$ cat config.mk
export PLATFORM = ihp-sg13g2
export DESIGN_NAME = imem_loader_flat
export DESIGN_NICKNAME = d
export VERILOG_FILES = /design/src/rtl/imem_loader_pkg.sv /design/src/rtl/imem_loader_if.sv /design/src/rtl/imem_loader_xor_accum.sv /design/src/rtl/imem_loader.sv /design/src/flat_wrapper.sv
export SDC_FILE = /design/constraint.sdc
export NUM_CORES = 1
export LEC_CHECK = 0
export BUFFER_PORTS_ARGS = -buffer_cell sg13g2_buf_2
export CAP_MARGIN = 20
export CORE_ASPECT_RATIO = 0.8
export CORE_MARGIN = 25
export CORE_UTILIZATION = 45
export DETAILED_ROUTE_END_ITERATION = 12
export PLACE_DENSITY = 0.79
export SYNTH_ARGS = -nofsm -noshare
export SYNTH_HDL_FRONTEND = slang
export SYNTH_SLANG_ARGS = --single-unit
$ cat constraint.sdc
create_clock -name clock -period 1.4 [get_ports clock]
set_input_delay 0.28 -clock clock [delete_from_list [all_inputs] [get_ports clock]]
set_output_delay 0.28 -clock clock [all_outputs]
set_load 0.005 [all_outputs]
$ cat src/rtl/imem_loader_pkg.sv
// imem_loader_pkg: state encoding and sizing shared by the instruction loader
package imem_loader_pkg;
    localparam int ADDR_W_DEF = 10;

    typedef enum logic [2:0] {IDLE, LEN_HI, LEN_LO, DATA_HI, DATA_LO, CHECK, DONE, ERR} state_t;

    function automatic int max_words(input int aw);
        return 1 << aw;
    endfunction

    localparam int MAX_WORDS = max_words(ADDR_W_DEF);
endpackage

$ cat src/rtl/imem_loader_if.sv
// imem_loader_if: byte stream in, instruction-memory write port out
interface imem_loader_if #(parameter int ADDR_W = 10, parameter int WORD_W = 16);
    logic [7:0]        rx_data;
    logic              rx_valid;
    logic              rx_ready;
    logic              imem_we;
    logic [ADDR_W-1:0] imem_addr;
    logic [WORD_W-1:0] imem_wdata;
    modport master (output rx_data, rx_valid, input rx_ready, imem_we, imem_addr, imem_wdata);
    modport slave  (input rx_data, rx_valid, output rx_ready, imem_we, imem_addr, imem_wdata);
endinterface

$ cat src/rtl/imem_loader_xor_accum.sv
// xor_accum: 8-bit running XOR with synchronous clear and enable
module xor_accum (
    input  logic       clock,
    input  logic       reset_n,
    input  logic       clr,
    input  logic       en,
    input  logic [7:0] din,
    output logic [7:0] acc
);
    always_ff @(posedge clock or negedge reset_n)
        if (!reset_n) acc <= '0;
        else if (clr) acc <= '0;
        else if (en)  acc <= acc ^ din;
endmodule

$ cat src/rtl/imem_loader.sv
// imem_loader: boot-time loader that frames a byte stream into instruction-memory writes
module imem_loader
    import imem_loader_pkg::*;
#(
    parameter int ADDR_W = ADDR_W_DEF,
    parameter int WORD_W = 16
) (
    input  logic         clock,
    input  logic         reset_n,
    input  logic         start,
    imem_loader_if.slave bus,
    output logic         cpu_hold,
    output logic         done,
    output logic         error
);
    localparam logic [16:0] max_n = 17'(max_words(ADDR_W));

    state_t            state, nxt;
    logic              hs, clr, we;
    logic [7:0]        acc, hi, len_hi;
    logic [15:0]       n, left;
    logic [ADDR_W-1:0] idx, addr;
    logic [WORD_W-1:0] wdata;

    assign hs  = bus.rx_valid && bus.rx_ready;
    assign n   = {len_hi, bus.rx_data};
    assign clr = nxt == LEN_HI && state != LEN_HI;

    xor_accum u_xor (
        .clock  (clock),
        .reset_n(reset_n),
        .clr    (clr),
        .en     (hs && state != CHECK),
        .din    (bus.rx_data),
        .acc    (acc)
    );

    always_comb begin
        nxt = state;
        case (state)
            IDLE, DONE, ERR: nxt = start ? LEN_HI : state;
            LEN_HI:          nxt = hs ? LEN_LO : state;
            LEN_LO:          nxt = !hs ? state : {1'b0, n} > max_n ? ERR : n == 16'd0 ? CHECK : DATA_HI;
            DATA_HI:         nxt = hs ? DATA_LO : state;
            DATA_LO:         nxt = !hs ? state : left == 16'd1 ? CHECK : DATA_HI;
            CHECK:           nxt = !hs ? state : bus.rx_data == acc ? DONE : ERR;
            default:         nxt = IDLE;
        endcase
    end

    // the write is registered, so an async reset also cancels a pending word
    always_ff @(posedge clock or negedge reset_n)
        if (!reset_n) begin
            state  <= IDLE;
            len_hi <= '0;
            hi     <= '0;
            left   <= '0;
            idx    <= '0;
            we     <= 1'b0;
            addr   <= '0;
            wdata  <= '0;
        end else begin
            state <= nxt;
            we    <= hs && state == DATA_LO;
            if (clr) idx <= '0;
            if (hs && state == LEN_HI) len_hi <= bus.rx_data;
            if (hs && state == LEN_LO) left <= n;
            if (hs && state == DATA_HI) hi <= bus.rx_data;
            if (hs && state == DATA_LO) begin
                addr  <= idx;
                wdata <= WORD_W'({hi, bus.rx_data});
                idx   <= idx + ADDR_W'(1);
                left  <= left - 16'd1;
            end
        end

    assign bus.rx_ready   = state inside {LEN_HI, LEN_LO, DATA_HI, DATA_LO, CHECK};
    assign bus.imem_we    = we;
    assign bus.imem_addr  = addr;
    assign bus.imem_wdata = wdata;
    assign cpu_hold       = state != DONE;
    assign done           = state == DONE;
    assign error          = state == ERR;
endmodule

$ cat src/flat_wrapper.sv
// flat-port wrapper written by rule: the top's interface ports become plain ports
module imem_loader_flat import imem_loader_pkg::*;
#(
    parameter int ADDR_W = ADDR_W_DEF,
    parameter int WORD_W = 16
)
  (clock, reset_n, start, cpu_hold, done, error, bus_rx_data, bus_rx_valid, bus_rx_ready, bus_imem_we, bus_imem_addr, bus_imem_wdata);
  imem_loader_if #(.ADDR_W(ADDR_W), .WORD_W(WORD_W)) bus_i ();
  input  logic clock;
  input  logic reset_n;
  input  logic start;
  output logic cpu_hold;
  output logic done;
  output logic error;
  input wire logic [$bits(bus_i.rx_data)-1:0] bus_rx_data;
  input wire logic [$bits(bus_i.rx_valid)-1:0] bus_rx_valid;
  output wire logic [$bits(bus_i.rx_ready)-1:0] bus_rx_ready;
  output wire logic [$bits(bus_i.imem_we)-1:0] bus_imem_we;
  output wire logic [$bits(bus_i.imem_addr)-1:0] bus_imem_addr;
  output wire logic [$bits(bus_i.imem_wdata)-1:0] bus_imem_wdata;
  assign bus_i.rx_data = bus_rx_data;
  assign bus_i.rx_valid = bus_rx_valid;
  assign bus_rx_ready = bus_i.rx_ready;
  assign bus_imem_we = bus_i.imem_we;
  assign bus_imem_addr = bus_i.imem_addr;
  assign bus_imem_wdata = bus_i.imem_wdata;
  imem_loader #(.ADDR_W(ADDR_W), .WORD_W(WORD_W)) u_core (.clock(clock), .reset_n(reset_n), .start(start), .bus(bus_i), .cpu_hold(cpu_hold), .done(done), .error(error));
endmodule
==> key figures, run 1 <==
Final layout
  – Final Non-Filler Cells: 527
  – Most common cell after layout, fill and taps aside: dfrbpq_1
  – Most frequent cells in the layout: dfrbpq_1 (79), buf_1 (72), buf_2 (60)
  – Fill cells: between 700 and 800
  – Number of diodes: 0
  – Syn-to-layout area delta: 23.7%
  – NumNets Final: 541
  – Share of cells above drive strength 1: a little under a fifth
  – Multi-input logic area: 2960 sq um
  – Register area: 3920 sq um

STA
  – Final Setup Violations: 18
  – RSZ-0062 raised after global routing: true
  – Worst Skew: approximately 4.9 ps
  – Worst Tran Pin Value: 232 ps
  – TNS Setup: -1870 ps
  – Hold WS: 226 ps
  – Final hold violations: 0
  – Fmax: around 660 MHz
  – Final setup margin: -126 ps
  – Pins over their fanout limit: 1
  – Slew margin rel.: between 90% and 100%
  – Crit path time final: ~1500 ps
  – Final Max Tran Viols: 0
  – Ratio of final minimum period to clock period: 109%

Pwr
  – Static leakage: around 0.48 uW
  – Pwr per Cell Area: between 1000 and 1500 nW/um^2
  – VDD IR max: around 11000 uV
  – PnR Total Power: about 9500 uW

Floorplan
  – FP Rows: 29
  – Initial core utilization: 46.6%
  – # IOs: 43
  – Die Y: approximately 160 um
  – Die ar.: a little over 30000 sq um
  – Tap cell count: 0
  – CORE AREA: approximately 15000 sq um
  – DIE WIDTH: ~190 um

Global route
  – Initial antenna violation count: 0
  – Vias in the first global route: approximately 3500
  – Total grt overflow: 0
  – First-pass GRT wire length: ~23000 um
  – Largest net degree at the start of global routing: 17
  – Overall routing resource usage: ~6.6%

Setup path
  – FF-to-FF Start: u_core.len_hi[0]
  – WS Path Type: flip-flop to flip-flop
  – Critical Path Sink: u_core.idx[6]
  – R2R cell count: 7
  – R2R setup slack: -130 ps
  – Critical Path, Cell by Cell: nor4_1 -> nand3_1 -> or4_1 -> a221oi_1 -> and4_2 -> buf_2 -> o21ai_1
  – Critical-path top delay cell: and4_2
  – Startpoint types: flip-flop
  – CP max stage delay: about 280 ps
  – Crit path DAT: around 1700 ps
  – CP required: 1570 ps
  – Worst Setup SP: u_core.len_hi[0]
  – Worst r2r dst: u_core.idx[6]
  – CP endpoint kind: flip-flop
  – Worst Path Max Fanout: 3

Logic synthesis
  – Top FF cell, synth: dfrbpq_1
  – Gate Count Post-Synth: just under 400
  – Synth Cell Area: 7190 sq um
  – Synth Warn #: 1
  – Synth cell types: 34
  – Flop and latch count out of synthesis: 80
  – Synth Area per Inst: 18.3 sq um
  – Syn Nets: 405
  – Sequential cell area fraction in the yosys report: a little over half

Routing
  – Vias: roughly 3400
  – 1st-iter DRT viols: about 210
  – Post-route antenna net violation count: 0
  – Drt first pass iters: 5
  – WL per Instance: between 20 and 30 um
  – Vias per Instance: 6.52
  – Post-route DRC: 0
  – Drt total wl: about 15000 um

Placed design
  – Placer Congestion: 0.487
  – Port buffer count: 42
  – HPWL after detailed placement: ~11000 um
  – Post-Place Cells: 505

Clocking
  – Clock tree buffer depth: 2
  – Post-CTS Hold Fix Bufs: 0
  – CTS Root Cell: buf_8
  – Clock latency on the worst-skew pair: a little under 300 ps
  – Clock Sinks: 80
  – Clock buffer count from CTS: 17
  – TritonCTS clock tree: built
  – H-tree levels: 4
  – Clk slew on worst S/H paths: around 30 ps

Job
  – Max_cap viols: 0

Hold path
  – Worst hold path class: primary input to asynchronous set/reset pin

Status
  – Failing checks: fanout limit, setup timing
  – Status: finished, violations left
==> layout make-up <==
| type | count | share of cell area [%] |
|---|---|---|
| sequential | 80 | 44.1 |
| multi-input combinational | 272 | 33.3 |
| timing repair buffer | 135 | 12.7 |
| clock buffer | 17 | 8.43 |
| inverter | 23 | 1.43 |
==> kinds of logic after synthesis <==
kind of cell / share of synthesized area [%]
compound gates: 10.7
xor+xnor: 3.64
mux: 8.84
buf+inv: 5.02
flops: 54.5
simple gates: 17.3
==> worst max-delay path: cells and delay by family, from the launching register on <==
kind	cells	cell delay, ps
compound gates	2	280
simple gates	4	820
flops	1	180
buf+inv	1	120
==> worst min path at each step <==
stage	endpoint	slack, ps
floorplan	u_core.bus.imem_wdata[3]	270
detailed placement	u_core.bus.imem_wdata[6]	290
global route	u_core.bus.imem_addr[1]	210
global placement	u_core.left[15]	280
finish	u_core.bus.imem_addr[1]	230
CTS	u_core.bus.imem_addr[1]	220
==> per-stage QoR <==
| stage | setup slack, ps | cell area [sq um] | utilization [%] |
|---|---|---|---|
| after floorplan | 8.22 | 7190 | - |
| after global routing | -161 | 8890 | 57.6 |
| final | -126 | 8890 | 57.6 |
| after global placement | -225 | 8010 | 51.9 |
| after detailed placement | -273 | 8010 | 51.9 |
| after CTS | -38.4 | 8800 | 57.1 |
==> Yosys cell counts (8+ instances only) <==
| cell type | n | share of area, % |
|---|---|---|
| a21oi_1 | 19 | 2.4 |
| a22oi_1 | 8 | 1.2 |
| buf_1 | 11 | 1.1 |
| dfrbpq_1 | 80 | 55 |
| inv_1 | 22 | 1.7 |
| mux2_1 | 35 | 8.8 |
| nand2_1 | 42 | 4.2 |
| nand2b_1 | 8 | 1.0 |
| nand3_1 | 9 | 1.1 |
| nor2_1 | 30 | 3.0 |
| nor2b_1 | 8 | 1.0 |
| nor3_1 | 10 | 1.3 |
| o21ai_1 | 38 | 4.8 |
| xor2_1 | 16 | 3.2 |
==> sequential cells by signal, summed over array words and instances, names as in the netlist <==
signal                 cells
u_core.len_hi              8
u_core.bus.imem_we         1
u_core.bus.imem_wdata     16
u_core.u_xor.acc           8
u_core.left               16
u_core.state               3
u_core.idx                10
u_core.bus.imem_addr      10
u_core.hi                  8
==> where the power goes <==
part	internal [uW]	switching (uW)	total [uW]
registers	4300	353	4650
logic	1190	1200	2390
clock network	1710	730	2440
total	7190	2280	9480
==> per-layer routing <==
layer / track usage (%) / vias up / routed length [um]
Metal1: - / 1697 / -
Metal2: 17.1 / 1594 / 7850
Metal3: 9.78 / 147 / 6330
Metal4: 0.361 / 0 / 822
Metal5: 0 / - / 0
==> repair_timing <==
action / CTS / global route
pin swaps: 11 / 15
gates resized for setup: 6 / 15
endpoints found under the setup margin: 18 / 40
endpoints found under the hold margin: 0 / 0
setup buffers: 2 / 3
No activity file was read; power rests on OpenSTA's default activity.
==> run 2, diff against run 1 <==
--- a/config.mk
+++ b/config.mk
@@ -5,13 +5,13 @@
 export SDC_FILE = /design/constraint.sdc
 export NUM_CORES = 1
 export LEC_CHECK = 0
-export BUFFER_PORTS_ARGS = -buffer_cell sg13g2_buf_2
 export CAP_MARGIN = 20
 export CORE_ASPECT_RATIO = 0.8
 export CORE_MARGIN = 25
 export CORE_UTILIZATION = 45
 export DETAILED_ROUTE_END_ITERATION = 12
-export PLACE_DENSITY = 0.79
+export DONT_BUFFER_PORTS = 1
+export PLACE_DENSITY = 0.75
 export SYNTH_ARGS = -nofsm -noshare
 export SYNTH_HDL_FRONTEND = slang
 export SYNTH_SLANG_ARGS = --single-unit
==> key figures, run 2 (same netlist as run 1, synthesis figures left out) <==
STA
  – Final hold violations: 0
  – RSZ-0062 raised after global routing: true
  – Final Max Tran Viols: 0
  – Worst Skew: about 4.7 ps
  – Pins over their fanout limit: 1
  – Final Setup Violations: 18
  – Ratio of final minimum period to clock period: 106%
  – Slew margin rel.: approximately 92%
  – Crit path time final: around 1500 ps
  – Hold WS: approximately 100 ps
  – Fmax: between 600 and 700 MHz
  – Final setup margin: -87.0 ps
  – Worst Tran Pin Value: 197 ps

Pwr
  – Static leakage: approximately 0.51 uW
  – PnR Total Power: 9140 uW
  – VDD IR max: 7880 uV
  – Pwr per Cell Area: around 1100 nW/um^2

Global route
  – Total grt overflow: 0
  – Largest net degree at the start of global routing: slightly above 80
  – Metal4 Usage GRT: less than 1%
  – Metal3 Use GR: 9.53%
  – Overall routing resource usage: 6.02%
  – GR peak layer: Metal2
  – Vias in the first global route: approximately 3100
  – First-pass GRT wire length: ~21000 um
  – Initial antenna violation count: 0
  – GRT Metal2 Usage: 15.1%

Final layout
  – NumNets Final: 471
  – Number of diodes: 0
  – Final Util: between 50% and 60%
  – Most frequent cells in the layout: dfrbpq_1 (77), buf_1 (47), nand2_1 (41)
  – Fill cells: 791
  – Share of cells above drive strength 1: approximately 12%
  – Final Non-Filler Cells: 457
  – Syn-to-layout area delta: 15.8%
  – Most common cell after layout, fill and taps aside: dfrbpq_1

Routing
  – Vias: 3109
  – 1st-iter DRT viols: ~180
  – Post-route antenna net violation count: 0
  – WL per Instance: 29.4 um
  – Vias per Instance: 6.80
  – Drt first pass iters: 4
  – Drt total wl: 13400 um
  – Post-route DRC: 0

Clocking
  – Clock latency on the worst-skew pair: about 290 ps
  – Clock tree buffer depth: 2
  – H-tree levels: 4
  – Post-CTS Hold Fix Bufs: 0
  – TritonCTS clock tree: built
  – Clock Sinks: 80
  – CTS Root Cell: buf_8
  – Clk slew on worst S/H paths: around 30 ps
  – Clock buffer count from CTS: 17

Floorplan
  – Tap cell count: 0
  – Die ar.: between 30000 and 40000 sq um
  – Die Y: roughly 160 um
  – DIE WIDTH: between 150 and 200 um
  – # IOs: between 40 and 50
  – CORE AREA: between 15000 and 20000 sq um
  – FP Rows: 29
  – Initial core utilization: 46.6%

Placed design
  – Placer Congestion: 0.477
  – Port buffer count: 0
  – HPWL after detailed placement: around 9500 um
  – Post-Place Cells: between 400 and 500
  – DP Worst Slack: -93.3 ps

Setup path
  – FF-to-FF Start: u_core.left[4]
  – Critical-path top delay cell: and4_2
  – R2R setup slack: -90 ps
  – Critical Path, Cell by Cell: nor4_2 -> nand4_1 -> or2_1 -> a221oi_1 -> and4_2 -> buf_8 -> o21ai_1
  – Top Family by Delay on Critical Path: simple AND/OR/NAND/NOR gates
  – WS Path Type: flip-flop to flip-flop
  – CP endpoint kind: flip-flop
  – Worst r2r dst: u_core.idx[3]
  – CP required: between 1500 and 2000 ps
  – CP max stage delay: 280 ps
  – Startpoint types: flip-flop
  – Crit path DAT: ~1700 ps
  – R2R cell count: 7
  – Worst Path Max Fanout: 8
  – CP Buf/Inv Count: 1

Status
  – Failing checks: fanout limit, setup timing
  – Status: finished, violations left

Job
  – Max_cap viols: 0

Hold path
  – Worst hold path class: primary input to asynchronous set/reset pin
## run 2: how the worst max path moves through the flow
stage,start,endpoint,cells after the start
final,u_core.left[4],u_core.idx[3],7
after global routing,u_core.left[5],u_core.idx[3],7
after CTS,u_core.left[6],u_core.idx[3],7
after detailed placement,bus_rx_data[2],u_core.u_xor.acc[4],7
after global placement,bus_rx_data[2],u_core.u_xor.acc[5],7
after floorplan,bus_rx_data[2],u_core.idx[7],8
## run 2: where the power goes
| part | total [uW] | internal [uW] | switching (uW) |
|---|---|---|---|
| sequential | 4720 | 4310 | 419 |
| clock | 2420 | 1710 | 715 |
| combinational | 1990 | 1010 | 979 |
## run 2: timing repair
| item | CTS | global route |
|---|---|---|
| endpoints found under the hold margin | 0 | 0 |
| setup buffers | 1 | 2 |
| resized for setup | 11 | 12 |
| endpoints found under the setup margin | 24 | 62 |
| pin swaps | 16 | 11 |
## run 2: worst register-to-register path: cells and delay by family (launching register included)
family | cells | stage delay, ps
buf+inv | 1 | 110
compound gates | 2 | 230
flops | 1 | 190
simple gates | 4 | 840
## run 2: per-stage QoR
stage	area, sq um	setup TNS [ps]
global placement	7460	-1120
global route	8320	-2300
floorplan	7190	0
CTS	8270	-762
detailed placement	7460	-1340
finish	8320	-1130
## run 2: metal layers
metal | vias to the layer above | wire [um]
Metal3 | 83 | 5880
Metal5 | - | 0
Metal4 | 0 | 369
Metal2 | 1476 | 7170
Metal1 | 1550 | -
## run 2: final cells by class
type	instances	area, sq um	area share, %
multi-input combinational	272	2960	35.5
timing repair buffer	65	564	6.78
inverter	23	127	1.53
clock buffer	17	749	9.01
sequential	80	3920	47.2
==> run 3, diff against run 2 <==
--- a/config.mk
+++ b/config.mk
@@ -14,4 +14,5 @@
 export PLACE_DENSITY = 0.75
 export SYNTH_ARGS = -nofsm -noshare
 export SYNTH_HDL_FRONTEND = slang
+export SYNTH_HIERARCHICAL = 1
 export SYNTH_SLANG_ARGS = --single-unit
==> key figures, run 3 <==
Status
  – Status: finished, violations left
  – Failing checks: fanout limit, setup timing

Logic synthesis
  – Yosys top cell by area: dfrbpq_1
  – Top FF cell, synth: dfrbpq_1
  – Synth top area share: between 50% and 60%
  – Simple-gate share of the synthesized area: approximately a fifth
  – Sequential cell area fraction in the yosys report: 53.5%
  – Synth Area per Inst: 18.4 sq um
  – Synth Cell Area: ~7300 sq um
  – Most common cell in the netlist: dfrbpq_1
  – Syn Nets: 411
  – Synth cell count leaders: dfrbpq_1 (80), nand2_1 (43), mux2_1 (39)
  – Compound-Gate Fraction of Synth Area: between 10% and 20%
  – Top post-synthesis cells by area: dfrbpq_1 (54%), mux2_1 (9.7%), o21ai_1 (4.7%)
  – Mux cell area share after synthesis: approximately a tenth
  – Post-synthesis xor/xnor area fraction: 1.78%
  – Flop and latch count out of synthesis: 80
  – Synth cell types: 33
  – Gate Count Post-Synth: ~400
  – Synth Warn #: 5
  – Largest family of logic cells by synthesized area: simple AND/OR/NAND/NOR gates

Clocking
  – Clock Sinks: 80
  – Clock latency on the worst-skew pair: about 300 ps
  – Post-CTS Hold Fix Bufs: 0
  – Clock buffer count from CTS: 17
  – Clk slew on worst S/H paths: 30 ps
  – Clock tree buffer depth: 2
  – TritonCTS clock tree: built
  – CTS Root Cell: buf_8
  – H-tree levels: 4

Placed design
  – Post-Place Cells: about 450
  – HPWL after detailed placement: a little over 10000 um
  – Port buffer count: 0
  – Placer Congestion: ~0.51
  – Dpl cell area: roughly 7700 sq um

STA
  – Slew margin rel.: approximately 88%
  – Fmax: about 700 MHz
  – Final hold violations: 0
  – Final Max Tran Viols: 0
  – Pins over their fanout limit: 1
  – Final Setup Violations: 17
  – Hold WS: between 90 and 100 ps
  – Crit path time final: around 1400 ps
  – Final setup margin: -26.5 ps
  – Worst Skew: 16.3 ps
  – Ratio of final minimum period to clock period: 102%
  – Worst Tran Pin Value: between 300 and 400 ps
  – RSZ-0062 raised after global routing: true

Setup path
  – Critical Path, Cell by Cell: nor4_2 -> nand4_1 -> o21ai_1 -> nand3_1 -> nor4_2 -> buf_4 -> buf_8 -> nor2b_1 -> mux2_1
  – WS Path Type: flip-flop to flip-flop
  – CP Buf/Inv Count: 2
  – Top Family by Delay on Critical Path: simple AND/OR/NAND/NOR gates
  – Worst Path Max Fanout: 5
  – R2R setup slack: -30 ps
  – Critical-path top delay cell: nand4_1
  – CP endpoint kind: flip-flop
  – Crit path top cell by count: nor4_2
  – Startpoint types: flip-flop
  – Crit path DAT: around 1600 ps
  – CP max stage delay: approximately 200 ps
  – CP required: between 1500 and 2000 ps

Job
  – Max_cap viols: 0

Final layout
  – Most frequent cells in the layout: dfrbpq_1 (79), buf_1 (62), nand2_1 (42)
  – Final Non-Filler Cells: ~480
  – Share of cells above drive strength 1: around an eighth
  – Number of diodes: 0
  – Final Util: 55.6%
  – Fill cells: 778
  – Most common cell after layout, fill and taps aside: dfrbpq_1
  – Final Cell Area: between 8000 and 9000 sq um
  – Syn-to-layout area delta: 18.3%
  – NumNets Final: 489

Routing
  – 1st-iter DRT viols: approximately 200
  – Drt first pass iters: 4
  – Post-route DRC: 0
  – WL per Instance: ~29 um
  – Post-route antenna net violation count: 0
  – Drt total wl: between 10000 and 15000 um
  – Vias: ~3100
  – Vias per Instance: between 6 and 7

Floorplan
  – Tap cell count: 0
  – Die Y: 164 um
  – Die ar.: around 32000 sq um
  – Initial core utilization: 47.0%
  – FP Rows: 29
  – CORE AREA: around 16000 sq um
  – # IOs: 43
  – DIE WIDTH: 193 um

Pwr
  – Pwr per Cell Area: approximately 1100 nW/um^2
  – Static leakage: 0.503 uW
  – VDD IR max: approximately 17000 uV

Global route
  – First-pass GRT wire length: around 22000 um
  – Total grt overflow: 0
  – Overall routing resource usage: 6.12%
  – Initial antenna violation count: 0
  – Vias in the first global route: roughly 3200
  – Largest net degree at the start of global routing: a little over 80

Hold path
  – Worst hold path class: primary input to asynchronous set/reset pin
==> run 3: cell count changes after synthesis, sizes merged, moves of 3 or more <==
cell    previous run  this run
nor3              10        16
inv               23        19
a22oi              8         4
xor2              16         8
a221oi             7        10
nand2b             8         5
or2                7         3
nor2b              9        19
mux2              35        42
==> run 3: path summary, 6_finish.rpt <==
kind                                         start  depth (start not counted)                  endpoint
hold reg to reg            u_core/bus.imem_addr[8]                          2   u_core/bus.imem_addr[8]
setup reg to reg                  u_core/len_hi[3]                          9       u_core/u_xor/acc[0]
setup / recovery                  u_core/len_hi[3]                          9       u_core/u_xor/acc[0]
min in group clock                  bus_rx_data[2]                          1              u_core/hi[2]
max in group asynchronous                  reset_n                          0           u_core/state[1]
hold / removal                             reset_n                          0  u_core/bus.imem_wdata[7]
==> run 3: routing by layer <==
metal	vias up	part of all wire (%)	routed length, um	track usage (%)
Metal5	-	0.036	5	0
Metal3	79	46	6390	10.1
Metal2	1440	51	7030	14.9
Metal1	1612	-	-	-
Metal4	2	2.7	372	0
==> run 3: cells by family (layout without fill, tap and decap cells) <==
family                    after synthesis  after routing
AOI/OAI and AO/OA                      75             75
muxes                                  42             42
and+or+nand+nor                       155            155
DFF                                    80             80
buffers and inverters                  38            114
xor gates and xnor gates                9              9
==> run 3: metrics by stage <==
| stage | TNS, ps | power, uW | setup WS [ps] |
|---|---|---|---|
| after floorplan | -142 | 6080 | -19.0 |
| after global placement | -755 | 6660 | -55.7 |
| after CTS | -657 | 9300 | -48.4 |
| after global routing | -2380 | 9900 | -153 |
| after detailed placement | -1770 | 6780 | -124 |
| final | -210 | 9460 | -26.5 |
==> run 3: layout make-up <==
cell class	instances	area, sq um	share of cell area, %
Inverter	19	107	1.24
Sequential cell	80	3920	45.2
Multi-Input combinational cell	281	3120	36.0
Timing Repair Buffer	78	771	8.90
Clock buffer	17	749	8.65
==> run 3: what timing repair did <==
action | 4_1_cts | 5_1_grt
pin swaps | 17 | 8
endpoints found under the hold margin | 0 | 0
setup buffers | 3 | 9
setup endpoints to repair | 18 | 39
resized for setup | 7 | 17
==> run 3: report_power, final <==
group	switching (uW)	total [uW]	internal [uW]
Sequential	404	4650	4250
Clock	714	2420	1710
Combinational	1050	2380	1330
